===== config.mk =====
export PLATFORM = ihp-sg13g2
export DESIGN_NAME = pkt_rr_mux
export DESIGN_NICKNAME = d
export VERILOG_FILES = /design/src/rtl/pkt_rr_mux.sv
export SDC_FILE = /design/constraint.sdc
export NUM_CORES = 1
export LEC_CHECK = 0
export BUFFER_PORTS_ARGS = -buffer_cell sg13g2_buf_4
export CAP_MARGIN = 25
export CORE_MARGIN = 20
export CORE_UTILIZATION = 25
export DETAILED_ROUTE_END_ITERATION = 6
export GPL_TIMING_DRIVEN = 1
export SYNTH_ARGS = -nofsm -noshare
export SYNTH_HDL_FRONTEND = slang
export SYNTH_SLANG_ARGS = --single-unit

===== constraint.sdc =====
create_clock -name clk -period 1 [get_ports clk]
set_input_delay 0.25 -clock clk [delete_from_list [all_inputs] [get_ports clk]]
set_output_delay 0.25 -clock clk [all_outputs]
set_load 0.05 [all_outputs]

===== src/rtl/pkt_rr_mux.sv =====
// pkt_rr_mux: wormhole round-robin packet mux; a HEAD wins the lock, only TAIL releases it.
module pkt_rr_mux #(
  parameter int NPORT = 4,
  parameter int PLW = 64,
  parameter int VCHW = 2
) (
  input  logic                      clk,
  input  logic                      rst_,
  input  logic [NPORT*(PLW+2)-1:0]  idata,
  input  logic [NPORT-1:0]          ivalid,
  input  logic [NPORT*VCHW-1:0]     ivch,
  output logic [NPORT-1:0]          iready,
  output logic [PLW+1:0]            odata,
  output logic                      ovalid,
  output logic [VCHW-1:0]           ovch,
  input  logic                      oready,
  output logic                      oerr
);
  localparam int FLITW = PLW + 2;
  localparam int GW = $clog2(NPORT);
  typedef enum logic {S_IDLE, S_LOCK} state_t;
  state_t r_state, w_next;
  logic [GW-1:0] r_g, r_ptr, w_win;
  logic [FLITW-1:0] r_odata, w_gdata;
  logic [VCHW-1:0] r_ovch, w_gvch;
  logic r_ovalid, r_oerr, w_any, w_ok, w_acc, w_tail;
  logic [NPORT-1:0] w_head, w_stray;
  for (genvar p = 0; p < NPORT; p++) begin : g_port
    assign w_head[p]  = ivalid[p] && idata[p*FLITW+PLW +: 2] == 2'b01;
    assign w_stray[p] = ivalid[p] && idata[p*FLITW+PLW +: 2] != 2'b01;
  end
  assign w_gdata = idata[r_g*FLITW +: FLITW];
  assign w_gvch  = ivch[r_g*VCHW +: VCHW];
  assign w_ok    = !r_ovalid || oready;
  assign w_acc   = r_state == S_LOCK && ivalid[r_g] && w_ok;
  assign w_tail  = w_gdata[FLITW-1:PLW] == 2'b11;
  // Scan downwards so the nearest eligible port after ptr is the last one written.
  always_comb begin
    w_any = 1'b0;
    w_win = '0;
    for (int i = NPORT; i >= 1; i--) begin
      if (w_head[GW'((int'(r_ptr) + i) % NPORT)]) begin
        w_any = 1'b1;
        w_win = GW'((int'(r_ptr) + i) % NPORT);
      end
    end
  end
  always_ff @(posedge clk) begin
    if (!rst_) begin
      r_state <= S_IDLE;
      r_g     <= '0;
      r_ptr   <= GW'(NPORT - 1);
    end else begin
      r_state <= w_next;
      if (r_state == S_IDLE && w_any) r_g <= w_win;
      if (w_acc && w_tail) r_ptr <= r_g;
    end
  end
  always_comb begin
    w_next = r_state == S_IDLE ? (w_any ? S_LOCK : S_IDLE) : (w_acc && w_tail ? S_IDLE : S_LOCK);
  end
  always_comb begin
    iready = '0;
    if (rst_ && r_state == S_IDLE) iready = w_stray;
    else if (rst_) iready[r_g] = w_ok;
  end
  always_ff @(posedge clk) begin
    if (!rst_) begin
      r_odata  <= '0;
      r_ovch   <= '0;
      r_ovalid <= 1'b0;
      r_oerr   <= 1'b0;
    end else begin
      r_oerr   <= r_state == S_IDLE && |w_stray;
      r_ovalid <= w_acc || (r_ovalid && !oready);
      if (w_acc) begin
        r_odata <= w_gdata;
        r_ovch  <= w_gvch;
      end
    end
  end
  assign odata  = r_odata;
  assign ovch   = r_ovch;
  assign ovalid = r_ovalid;
  assign oerr   = r_oerr;
endmodule

==> reports/results.txt, run 1 <==
WP data arrival - 1010 ps
VDD IR-drop max - 11.9 mV
Clock Latency Late Sink - 310 ps
n_diodes - 0
H-tree depth - 4
fin worst setup slack - -257 ps
Worst setup SP type - flop
Leakage - 1310 nW
PD cells - 654 nW/µm²
largest family of logic cells by synthesized area - multiplexers
CTS tree - built
First-pass DRT Iterations - 4
top post-synthesis cells by area - dfrbpq_1 (40%), mux4_1 (29%), a21oi_1 (6.9%), nand3_1 (6.7%), nand2_1 (5.6%)
clock-pin slew on the worst setup and hold paths - 30 ps
Yosys reg bits - 75
Port Buffer Count - 352
unrepaired setup endpoints after global routing - yes
most frequent cells in the layout - buf_4 (361), tiehi (75), dfrbpq_1 (71), mux4_1 (69), nand3_1 (68)
fmax - 796 MHz
WS Path Type - flop to output port
gr ovfl total - 0
setup tns final - -12850 ps
commonest non-fill, non-tap cell in the layout - buf_4
critical path peak fanout - 4
Layout Skew - 22.7 ps
Starting Density - 25.9%
multiplexer area fraction after synthesis - 29.3%
initial antenna violation count - 0
minimum clock period - 1260 ps
max-fanout violation count - 1
clk sinks - 75
sequential area share after synthesis - 40.1%
DPL Wire Length - 28.6 mm
first-pass GRT wire length - 47.4 mm
GRT Total Usage - 8.02%
Hold WS - 199 ps
Simple-Gate Fraction of Synth Area - 15.3%
failing checks - fanout limit, setup timing
largest net degree at the start of global routing - 17
RR Endpoint - odata[44]
Root Buffer - buf_8
status - finished with violations
YS warnings - 1
r2r setup slk - -220 ps
Synth top area share - 40.1%
DRC violations left - 0
die width - 231 µm
Max clock buf depth - 2
die height - 231 µm
Final period util - 126%
Cells after Synth - 459
CP Capture Type - output port
layout cell share with drive strength beyond 1 - 47.7%
well tap count - 0
synthesis-to-finish area growth - 86.3%
CP required - 750 ps
setup violators final - 76
CTS buffer count - 17
Mapped Avg Cell Area - 20.0 µm²
max-slew violation count - 0
initial DRC count - 203
last element of the critical path - iready[3]
Yosys cell types - 28
wire length per cell - 32.8 µm
cts hold-fix bufs - 0
vias in the first global route - 5927
Worst-Margin Slew - 183 ps
launching point of the worst reg2reg path - r_g[0]
Core Area - 35400 µm²
maxcap violations - 0
Die ar. - 53500 µm²
floorplan row count - 49
reg2reg path depth - 9
Vias/cell - 5.23
I/O pin cnt - 353
origin of the worst setup path - r_g[0]
Synth area leader - dfrbpq_1
final hold violation count - 0
xor and xnor area share after synthesis - 0%
Total Wirelength - 32.7 mm
synthesized area - 9160 µm²
Worst Hold Class - input port to flop
Compound-Gate Fraction of Synth Area - 8.72%
gpl congestion - 0.667
Slew headroom - 92.7%
Final nets - 1264
Via Count - 5223
number of routed nets with antenna violations - 0
state kept, by name, indices dropped and copies added (netlist names):
signal	cells
r_ptr	2
ovch	2
odata	66
oerr	1
ovalid	1
r_g	2
r_state	1
per-stage QoR:
stage                     util, %  cells  setup slack, ps  cell area (µm²)  power [mW]
after floorplan                 -    533             -109             9880        6.03
after global placement       44.5    945             -187            15800        7.41
after detailed placement     44.5    945             -242            15800        7.43
after CTS                    47.9    991             -292            17000        11.2
after global routing         48.2    998             -319            17100        11.6
final                        48.2    998             -257            17100        11.2
final cells by class:
type                       instances  area, µm²
clock buffer                      27        822
clock inverter                     5       27.2
timing repair buffer             483       6970
multi-input combinational        324       4960
sequential                        75       3680
inverter                           9       52.6
fill                            2047      18300
tie                               75        544
cell families after synthesis:
group,count (synthesis)
other,1
muxes,72
and+or+nand+nor,166
buffers and inverters,59
DFF,75
AOI/OAI and AO/OA,86
critical path, stage by stage (launching register included):
cell and delay [ps]:
dfrbpq_2 200, buf_8 80, nand4_1 100, or2_1 130, o21ai_1 50, buf_4 160
power breakdown:
part / total, mW / internal, mW / switching, mW
registers: 4.40 / 4.32 / 0.0759
clock network: 3.60 / 2.52 / 1.08
logic: 3.16 / 1.88 / 1.28
layer usage:
metal / wire (µm) / vias to the layer above / track usage (%) / part of all wire, %
Metal2: 17700 / 2328 / 19.4 / 54
Metal5: 0 / - / 0 / 0
Metal3: 14700 / 43 / 13.3 / 45
Metal1: - / 2852 / - / -
Metal4: 296 / 0 / 0 / 0.90
worst min path at each step:
stage / to / startpoint / cells after the start
5_1_grt: odata[58] / rst_ / 3
3_5_place_dp: odata[47] / odata[47] / 2
6_report: odata[58] / rst_ / 3
3_3_place_gp: odata[47] / odata[47] / 2
4_1_cts: odata[58] / rst_ / 3
2_1_floorplan: r_state / r_state / 2
synth_stat cells:
cell      number
nand3b_1       4
buf_1         20
or3_1          2
inv_2          1
nand3_1       68
dfrbpq_1      75
nand2_1       71
buf_4          5
or2_1          2
nand2b_1       2
a21oi_1       70
buf_16         1
nor2b_1        2
nand2b_2       1
and2_1         3
inv_1          8
nor3_1         1
tiehi          1
a221oi_1       2
nand2_2        1
buf_2         20
a21o_1         2
mux2_1         3
o21ai_1       12
nand4_1        4
buf_8          4
nor2_1         5
mux4_1        69
timing repair:
item | CTS | global route
pin swaps | 11 | 4
endpoints found under the hold margin | 0 | 0
setup buffers | 15 | 8
cloned | 0 | 0
resized for setup | 35 | 6
setup endpoints to repair | 75 | 76
Power figures use the tool's default switching activity.
==> run 2, diff against run 1 <==
--- a/config.mk
+++ b/config.mk
@@ -6,11 +6,12 @@
 export NUM_CORES = 1
 export LEC_CHECK = 0
 export BUFFER_PORTS_ARGS = -buffer_cell sg13g2_buf_4
-export CAP_MARGIN = 25
+export CAP_MARGIN = 20
 export CORE_MARGIN = 20
 export CORE_UTILIZATION = 25
 export DETAILED_ROUTE_END_ITERATION = 6
 export GPL_TIMING_DRIVEN = 1
+export SETUP_SLACK_MARGIN = 0.5
 export SYNTH_ARGS = -nofsm -noshare
 export SYNTH_HDL_FRONTEND = slang
 export SYNTH_SLANG_ARGS = --single-unit
==> run 2 against run 1 <==
Net effect:
- the flow still finishes with violations (fanout limit, setup timing)
- register-to-register slack worse by 20 ps
- routed wire length grew 6.6%
- power rose by 4.6%
- die area stayed put
- global-route usage rose by 0.45 points
- clock power is 3% lower
- sequential cell count is the same
- via count up 6.8%
- non-clock buffer count is 92 higher
- largest power group unchanged
==> reports/results.txt, run 2 (synthesis gave the netlist of run 1 again) <==
die height - 231 µm (unchanged)
number of routed nets with antenna violations - 0 (unchanged)
floorplan row count - 49 (unchanged)
fin worst setup slack - -288 ps (-31.7 ps)
failing checks - fanout limit, setup timing
Total Wirelength - 34.9 mm (+6.6%)
minimum clock period - 1290 ps (+31.7 ps)
Die ar. - 53500 µm² (unchanged)
Power Total - 11.7 mW (+4.6%)
gr ovfl total - 0 (unchanged)
H-tree depth - 4 (unchanged)
final hold violation count - 0 (unchanged)
layout cell share with drive strength beyond 1 - 62.6% (+15 points)
area of the multi-input gates - 5500 µm² (+11%)
CP Capture Type - output port
Worst-Margin Slew - 208 ps (+25.5 ps)
Root Buffer - buf_8
First-pass DRT Iterations - 4 (unchanged)
I/O pin cnt - 353 (unchanged)
Final period util - 129% (+3.2 points)
GRT Total Usage - 8.47% (+0.45 points)
DRC violations left - 0 (unchanged)
DPL Wire Length - 29.5 mm (+3.1%)
Via Count - 5580 (+6.8%)
unrepaired setup endpoints after global routing - yes
setup violators final - 76 (unchanged)
max-fanout violation count - 1 (unchanged)
most frequent cells in the layout - buf_4 (292), buf_1 (133), buf_8 (108), tiehi (75), dfrbpq_2 (73)
CP required - 750 ps (about the same)
commonest non-fill, non-tap cell in the layout - buf_4
Place WS - -302 ps (-59.6 ps)
WP data arrival - 1040 ps (+30 ps)
Worst setup SP type - flop
VDD IR-drop max - 16.3 mV (+37%)
status - finished with violations
CTS tree - built
initial DRC count - 197 (-3.0%)
PD cells - 600 nW/µm² (-8.2%)
vias in the first global route - 6195 (+4.5%)
n_diodes - 0 (unchanged)
Filler cells - 1916 (-6.4%)
Vias/cell - 5.16 (-1.5%)
Clock Latency Late Sink - 300 ps (about the same)
Port Buffer Count - 352 (unchanged)
max reg flops - 66 (unchanged)
cts hold-fix bufs - 0 (unchanged)
Final nets - 1356 (+7.3%)
well tap count - 0 (unchanged)
first-pass GRT wire length - 49.9 mm (+5.5%)
gpl congestion - 0.639 (-4.3%)
maxcap violations - 0 (unchanged)
Max clock buf depth - 2 (unchanged)
critical path peak fanout - 3 (-1)
CTS buffer count - 17 (unchanged)
Core Area - 35400 µm² (unchanged)
WS Path Type - flop to output port
Register Area - 3810 µm² (+3.4%)
Slew headroom - 91.7% (-1.0 points)
max-slew violation count - 0 (unchanged)
Worst Hold Class - input port to flop
clock-pin slew on the worst setup and hold paths - 30 ps (about the same)
largest net degree at the start of global routing - 17 (unchanged)
die width - 231 µm (unchanged)
Starting Density - 25.9% (unchanged)
synthesis-to-finish area growth - 112%
initial antenna violation count - 0 (unchanged)
wire length per cell - 32.2 µm (-1.6%)
clk sinks - 75 (unchanged)
fmax - 776 MHz (-2.5%)
Layout Skew - 4.32 ps (-18.4 ps)
Leakage - 1220 nW (-7.2%)
==> run 2: cell types whose count changed in the layout (fill, tap and decap cells not counted), moves of 14 or more <==
cell      change
buf_1        +72
buf_4        -69
dfrbpq_1     -69
dfrbpq_2     +69
buf_8        +65
a21oi_1      -59
a21oi_2      +59
nand2_1      -56
nand2_2      +56
buf_16       +14
==> run 2: per-stage QoR <==
step	hold WS (ps)	TNS (ps)	utilization, %	area, µm²	cells
after CTS	238	-15520	52.8	18700	1054
after detailed placement	282	-14700	46.1	16300	959
after global placement	277	-11360	46.1	16300	957
final	243	-16810	55.0	19400	1082
after global routing	237	-20820	55.0	19400	1082
after floorplan	331	-1240	-	10500	533
==> run 2: path summary, 6_finish.rpt <==
path	cells past startpoint	end	start	slack, ps
setup / recovery	5	iready[3]	r_g[0]	-290
hold reg to reg	2	odata[46]	odata[46]	310
hold / removal	3	r_ptr[1]	rst_	240
setup reg to reg	9	odata[29]	r_g[0]	-240
==> run 2: layout make-up <==
class / count / share of cell area (%)
repair buffers: 575 / 44.9
multi-input cells: 324 / 28.3
flip-flops and latches: 75 / 19.6
clock buffers: 19 / 3.93
tie cells: 75 / 2.80
inverters: 9 / 0.364
clock inverters: 5 / 0.140
==> run 2: routing by layer <==
metal / vias up / routed length, µm / track usage [%] / part of all wire (%)
Metal5: - / 0 / 0 / 0
Metal4: 0 / 243 / 0.0893 / 0.70
Metal3: 27 / 15000 / 13.5 / 43
Metal2: 2519 / 19600 / 21.1 / 56
Metal1: 3034 / - / - / -
==> run 2: critical path, cell delays in order (launching register included) <==
cell,delay (ps)
dfrbpq_2,190
buf_8,70
nand4_1,130
or2_1,140
o21ai_1,50
buf_4,160
==> run 2: power breakdown <==
part           switching (mW)  total (mW)  internal, mW
sequential              0.100        4.47          4.37
combinational            1.44        3.71          2.27
clock                    1.06        3.49          2.43
total                    2.60        11.7          9.07
==> run 2: repair_timing <==
item	4_1_cts	5_1_grt
gates resized for setup	111	85
setup buffers	71	28
pin swaps	16	64
endpoints found under the setup margin	149	149
==> run 3, diff against run 2 <==
--- a/config.mk
+++ b/config.mk
@@ -11,6 +11,7 @@
 export CORE_UTILIZATION = 25
 export DETAILED_ROUTE_END_ITERATION = 6
 export GPL_TIMING_DRIVEN = 1
+export PLACE_DENSITY = 0.52
 export SETUP_SLACK_MARGIN = 0.5
 export SYNTH_ARGS = -nofsm -noshare
 export SYNTH_HDL_FRONTEND = slang
==> run 3 against run 2 <==
Net effect:
- the flow still finishes with violations (fanout limit, setup timing)
- worst setup slack improved by 10 ps
- combinational power fell by 4%
- sequential power barely moved
- largest power group unchanged
- global-route usage barely moved
==> reports/results.txt, run 3 (synthesis gave the netlist of run 1 again) <==
max-fanout violation count - 1 (unchanged)
CP Capture Type - flop
number of routed nets with antenna violations - 0 (unchanged)
Via Count - 5558 (-0.39%)
Die ar. - 53500 µm² (unchanged)
crit-path most repeated cell - buf_8
Total Wirelength - 34.5 mm (-1.1%)
Vias/cell - 5.10 (-1.0%)
setup tns final - -18020 ps (-1210 ps)
CP required - 1160 ps (+410 ps)
WS Path Type - flop to flop
die height - 231 µm (unchanged)
Seq pwr share - 38.8% (+0.5 points)
Slew headroom - 93.2% (+1.5 points)
maxcap violations - 0 (unchanged)
initial antenna violation count - 0 (unchanged)
floorplan row count - 49 (unchanged)
PD cells - 609 nW/µm² (+1.5%)
Pint - 8.97 mW (-1.1%)
placed inst area - 16500 µm² (+0.96%)
Final nets - 1363 (+0.52%)
layout cell share with drive strength beyond 1 - 56.3% (-6.3 points)
First-pass DRT Iterations - 4 (unchanged)
Root Buffer - buf_8
origin of the worst setup path - r_g[0]
Core Area - 35400 µm² (unchanged)
Comb pwr share - 30.8% (-1.0 points)
largest stage delay on the critical path - 250 ps (+60 ps)
failing checks - fanout limit, setup timing
fmax - 782 MHz (+0.81%)
n_diodes - 0 (unchanged)
Worst Hold Class - input port to flop
Final period util - 128% (-1.0 points)
largest net degree at the start of global routing - 17 (unchanged)
max reg flops - 66 (unchanged)
Port Buffer Count - 352 (unchanged)
utilization after layout - 53.5% (-1.5 points)
unrepaired setup endpoints after global routing - yes
first-pass GRT wire length - 50.3 mm (+0.71%)
HP Start - rst_
die width - 231 µm (unchanged)
CTS buffer count - 17 (unchanged)
Worst-Margin Slew - 171 ps (-37.5 ps)
launching point of the worst reg2reg path - r_g[0]
Worst setup SP type - flop
gpl congestion - 0.654 (+2.5%)
initial DRC count - 201 (+2.0%)
minimum clock period - 1280 ps (-10.3 ps)
critical path peak fanout - 8 (+5)
synthesis-to-finish area growth - 107%
Clk pwr share - 30.4% (+0.5 points)
clk sinks - 75 (unchanged)
max-slew violation count - 0 (unchanged)
Crit-path slowest cell - mux4_1
gr ovfl total - 0 (unchanged)
fin area - 18900 µm² (-2.7%)
CTS tree - built
critical path, cell by cell - buf_1, buf_8, mux4_1, buf_8, nand2_2, buf_8, buf_8, nand2_2, a21oi_1
DPL Wire Length - 29.7 mm (+0.68%)
most frequent cells in the layout - buf_4 (287), buf_1 (144), buf_8 (118), tiehi (75), dfrbpq_2 (73)
well tap count - 0 (unchanged)
clock-pin slew on the worst setup and hold paths - 30 ps (about the same)
delay-heaviest family, CP - buffers and inverters
Leakage - 1250 nW (+2.3%)
critical path buffer and inverter count - 5 (+3)
Max clock buf depth - 2 (unchanged)
VDD IR-drop max - 8.98 mV (-45%)
Starting Density - 25.9% (unchanged)
H-tree depth - 4 (unchanged)
Sw Pwr - 2.55 mW (-1.8%)
GRT Total Usage - 8.45% (-0.018 points)
fin worst setup slack - -278 ps (+10.3 ps)
Layout Skew - 3.50 ps (-0.826 ps)
final hold violation count - 0 (unchanged)
I/O pin cnt - 353 (unchanged)
commonest non-fill, non-tap cell in the layout - buf_4
status - finished with violations
switching share of total power - 22.1% (-0.12 points)
wire length per cell - 31.7 µm (-1.7%)
Clock Latency Late Sink - 290 ps (about the same)
vias in the first global route - 6268 (+1.2%)
DRC violations left - 0 (unchanged)
WP data arrival - 1440 ps (+400 ps)
setup violators final - 76 (unchanged)
-- run 3: cell types whose count changed in the layout (fill, tap and decap cells not counted), sizes merged --
cell  delta
buf      +7
-- run 3: cell type report --
| type | instances | area (µm²) |
|---|---|---|
| inverter | 9 | 70.8 |
| multi-input combinational | 324 | 5180 |
| timing repair buffer | 582 | 8540 |
| clock buffer | 19 | 764 |
| tie | 75 | 544 |
| sequential | 75 | 3810 |
| fill | 1944 | 16500 |
| clock inverter | 5 | 27.2 |
-- run 3: power groups by stage --
stage	logic [mW]	registers, mW	clock network (mW)
after floorplan	1.46	4.77	0
after detailed placement	3.15	4.50	0
after global placement	3.12	4.49	0
after CTS	3.51	4.47	3.58
after global routing	3.75	4.48	3.70
final	3.55	4.47	3.51
-- run 3: path summary, 6_finish.rpt --
path / slack, ps / endpoint / cells after the start
setup / recovery: -280 / odata[49] / 9
hold / removal: 130 / r_ptr[1] / 2
setup reg to reg: -280 / odata[49] / 9
hold reg to reg: 300 / odata[27] / 2
-- run 3: per-stage QoR --
| stage | setup WS (ps) | hold slack [ps] | std cells | total power [mW] |
|---|---|---|---|---|
| floorplan | -109 | 331 | 533 | 6.23 |
| global placement | -209 | 280 | 965 | 7.61 |
| detailed placement | -231 | 283 | 966 | 7.65 |
| CTS | -304 | 105 | 1062 | 11.6 |
| global route | -354 | 106 | 1089 | 11.9 |
| finish | -278 | 125 | 1089 | 11.5 |
-- run 3: worst register-to-register path: stages, from the launching register on --
cell,delay (ps)
dfrbpq_2,190
buf_1,80
buf_8,80
mux4_1,250
buf_8,100
nand2_2,90
buf_8,120
buf_8,90
nand2_2,50
a21oi_1,80
-- run 3: repair_timing --
item                                    in CTS  in global routing
endpoints found under the setup margin     149                149
gates resized for setup                    102                 16
pin swaps                                    6                  8
setup buffers                               72                 27
hold buffers                                 0                  0
-- run 3: per-layer routing --
| metal | vias to the layer above | routed length [µm] | share of wire, % | global-route usage, % |
|---|---|---|---|---|
| Metal4 | 0 | 265 | 0.77 | 0 |
| Metal3 | 38 | 14300 | 42 | 12.7 |
| Metal1 | 3039 | - | - | - |
| Metal2 | 2481 | 19900 | 58 | 22.1 |
| Metal5 | - | 0 | 0 | 0 |
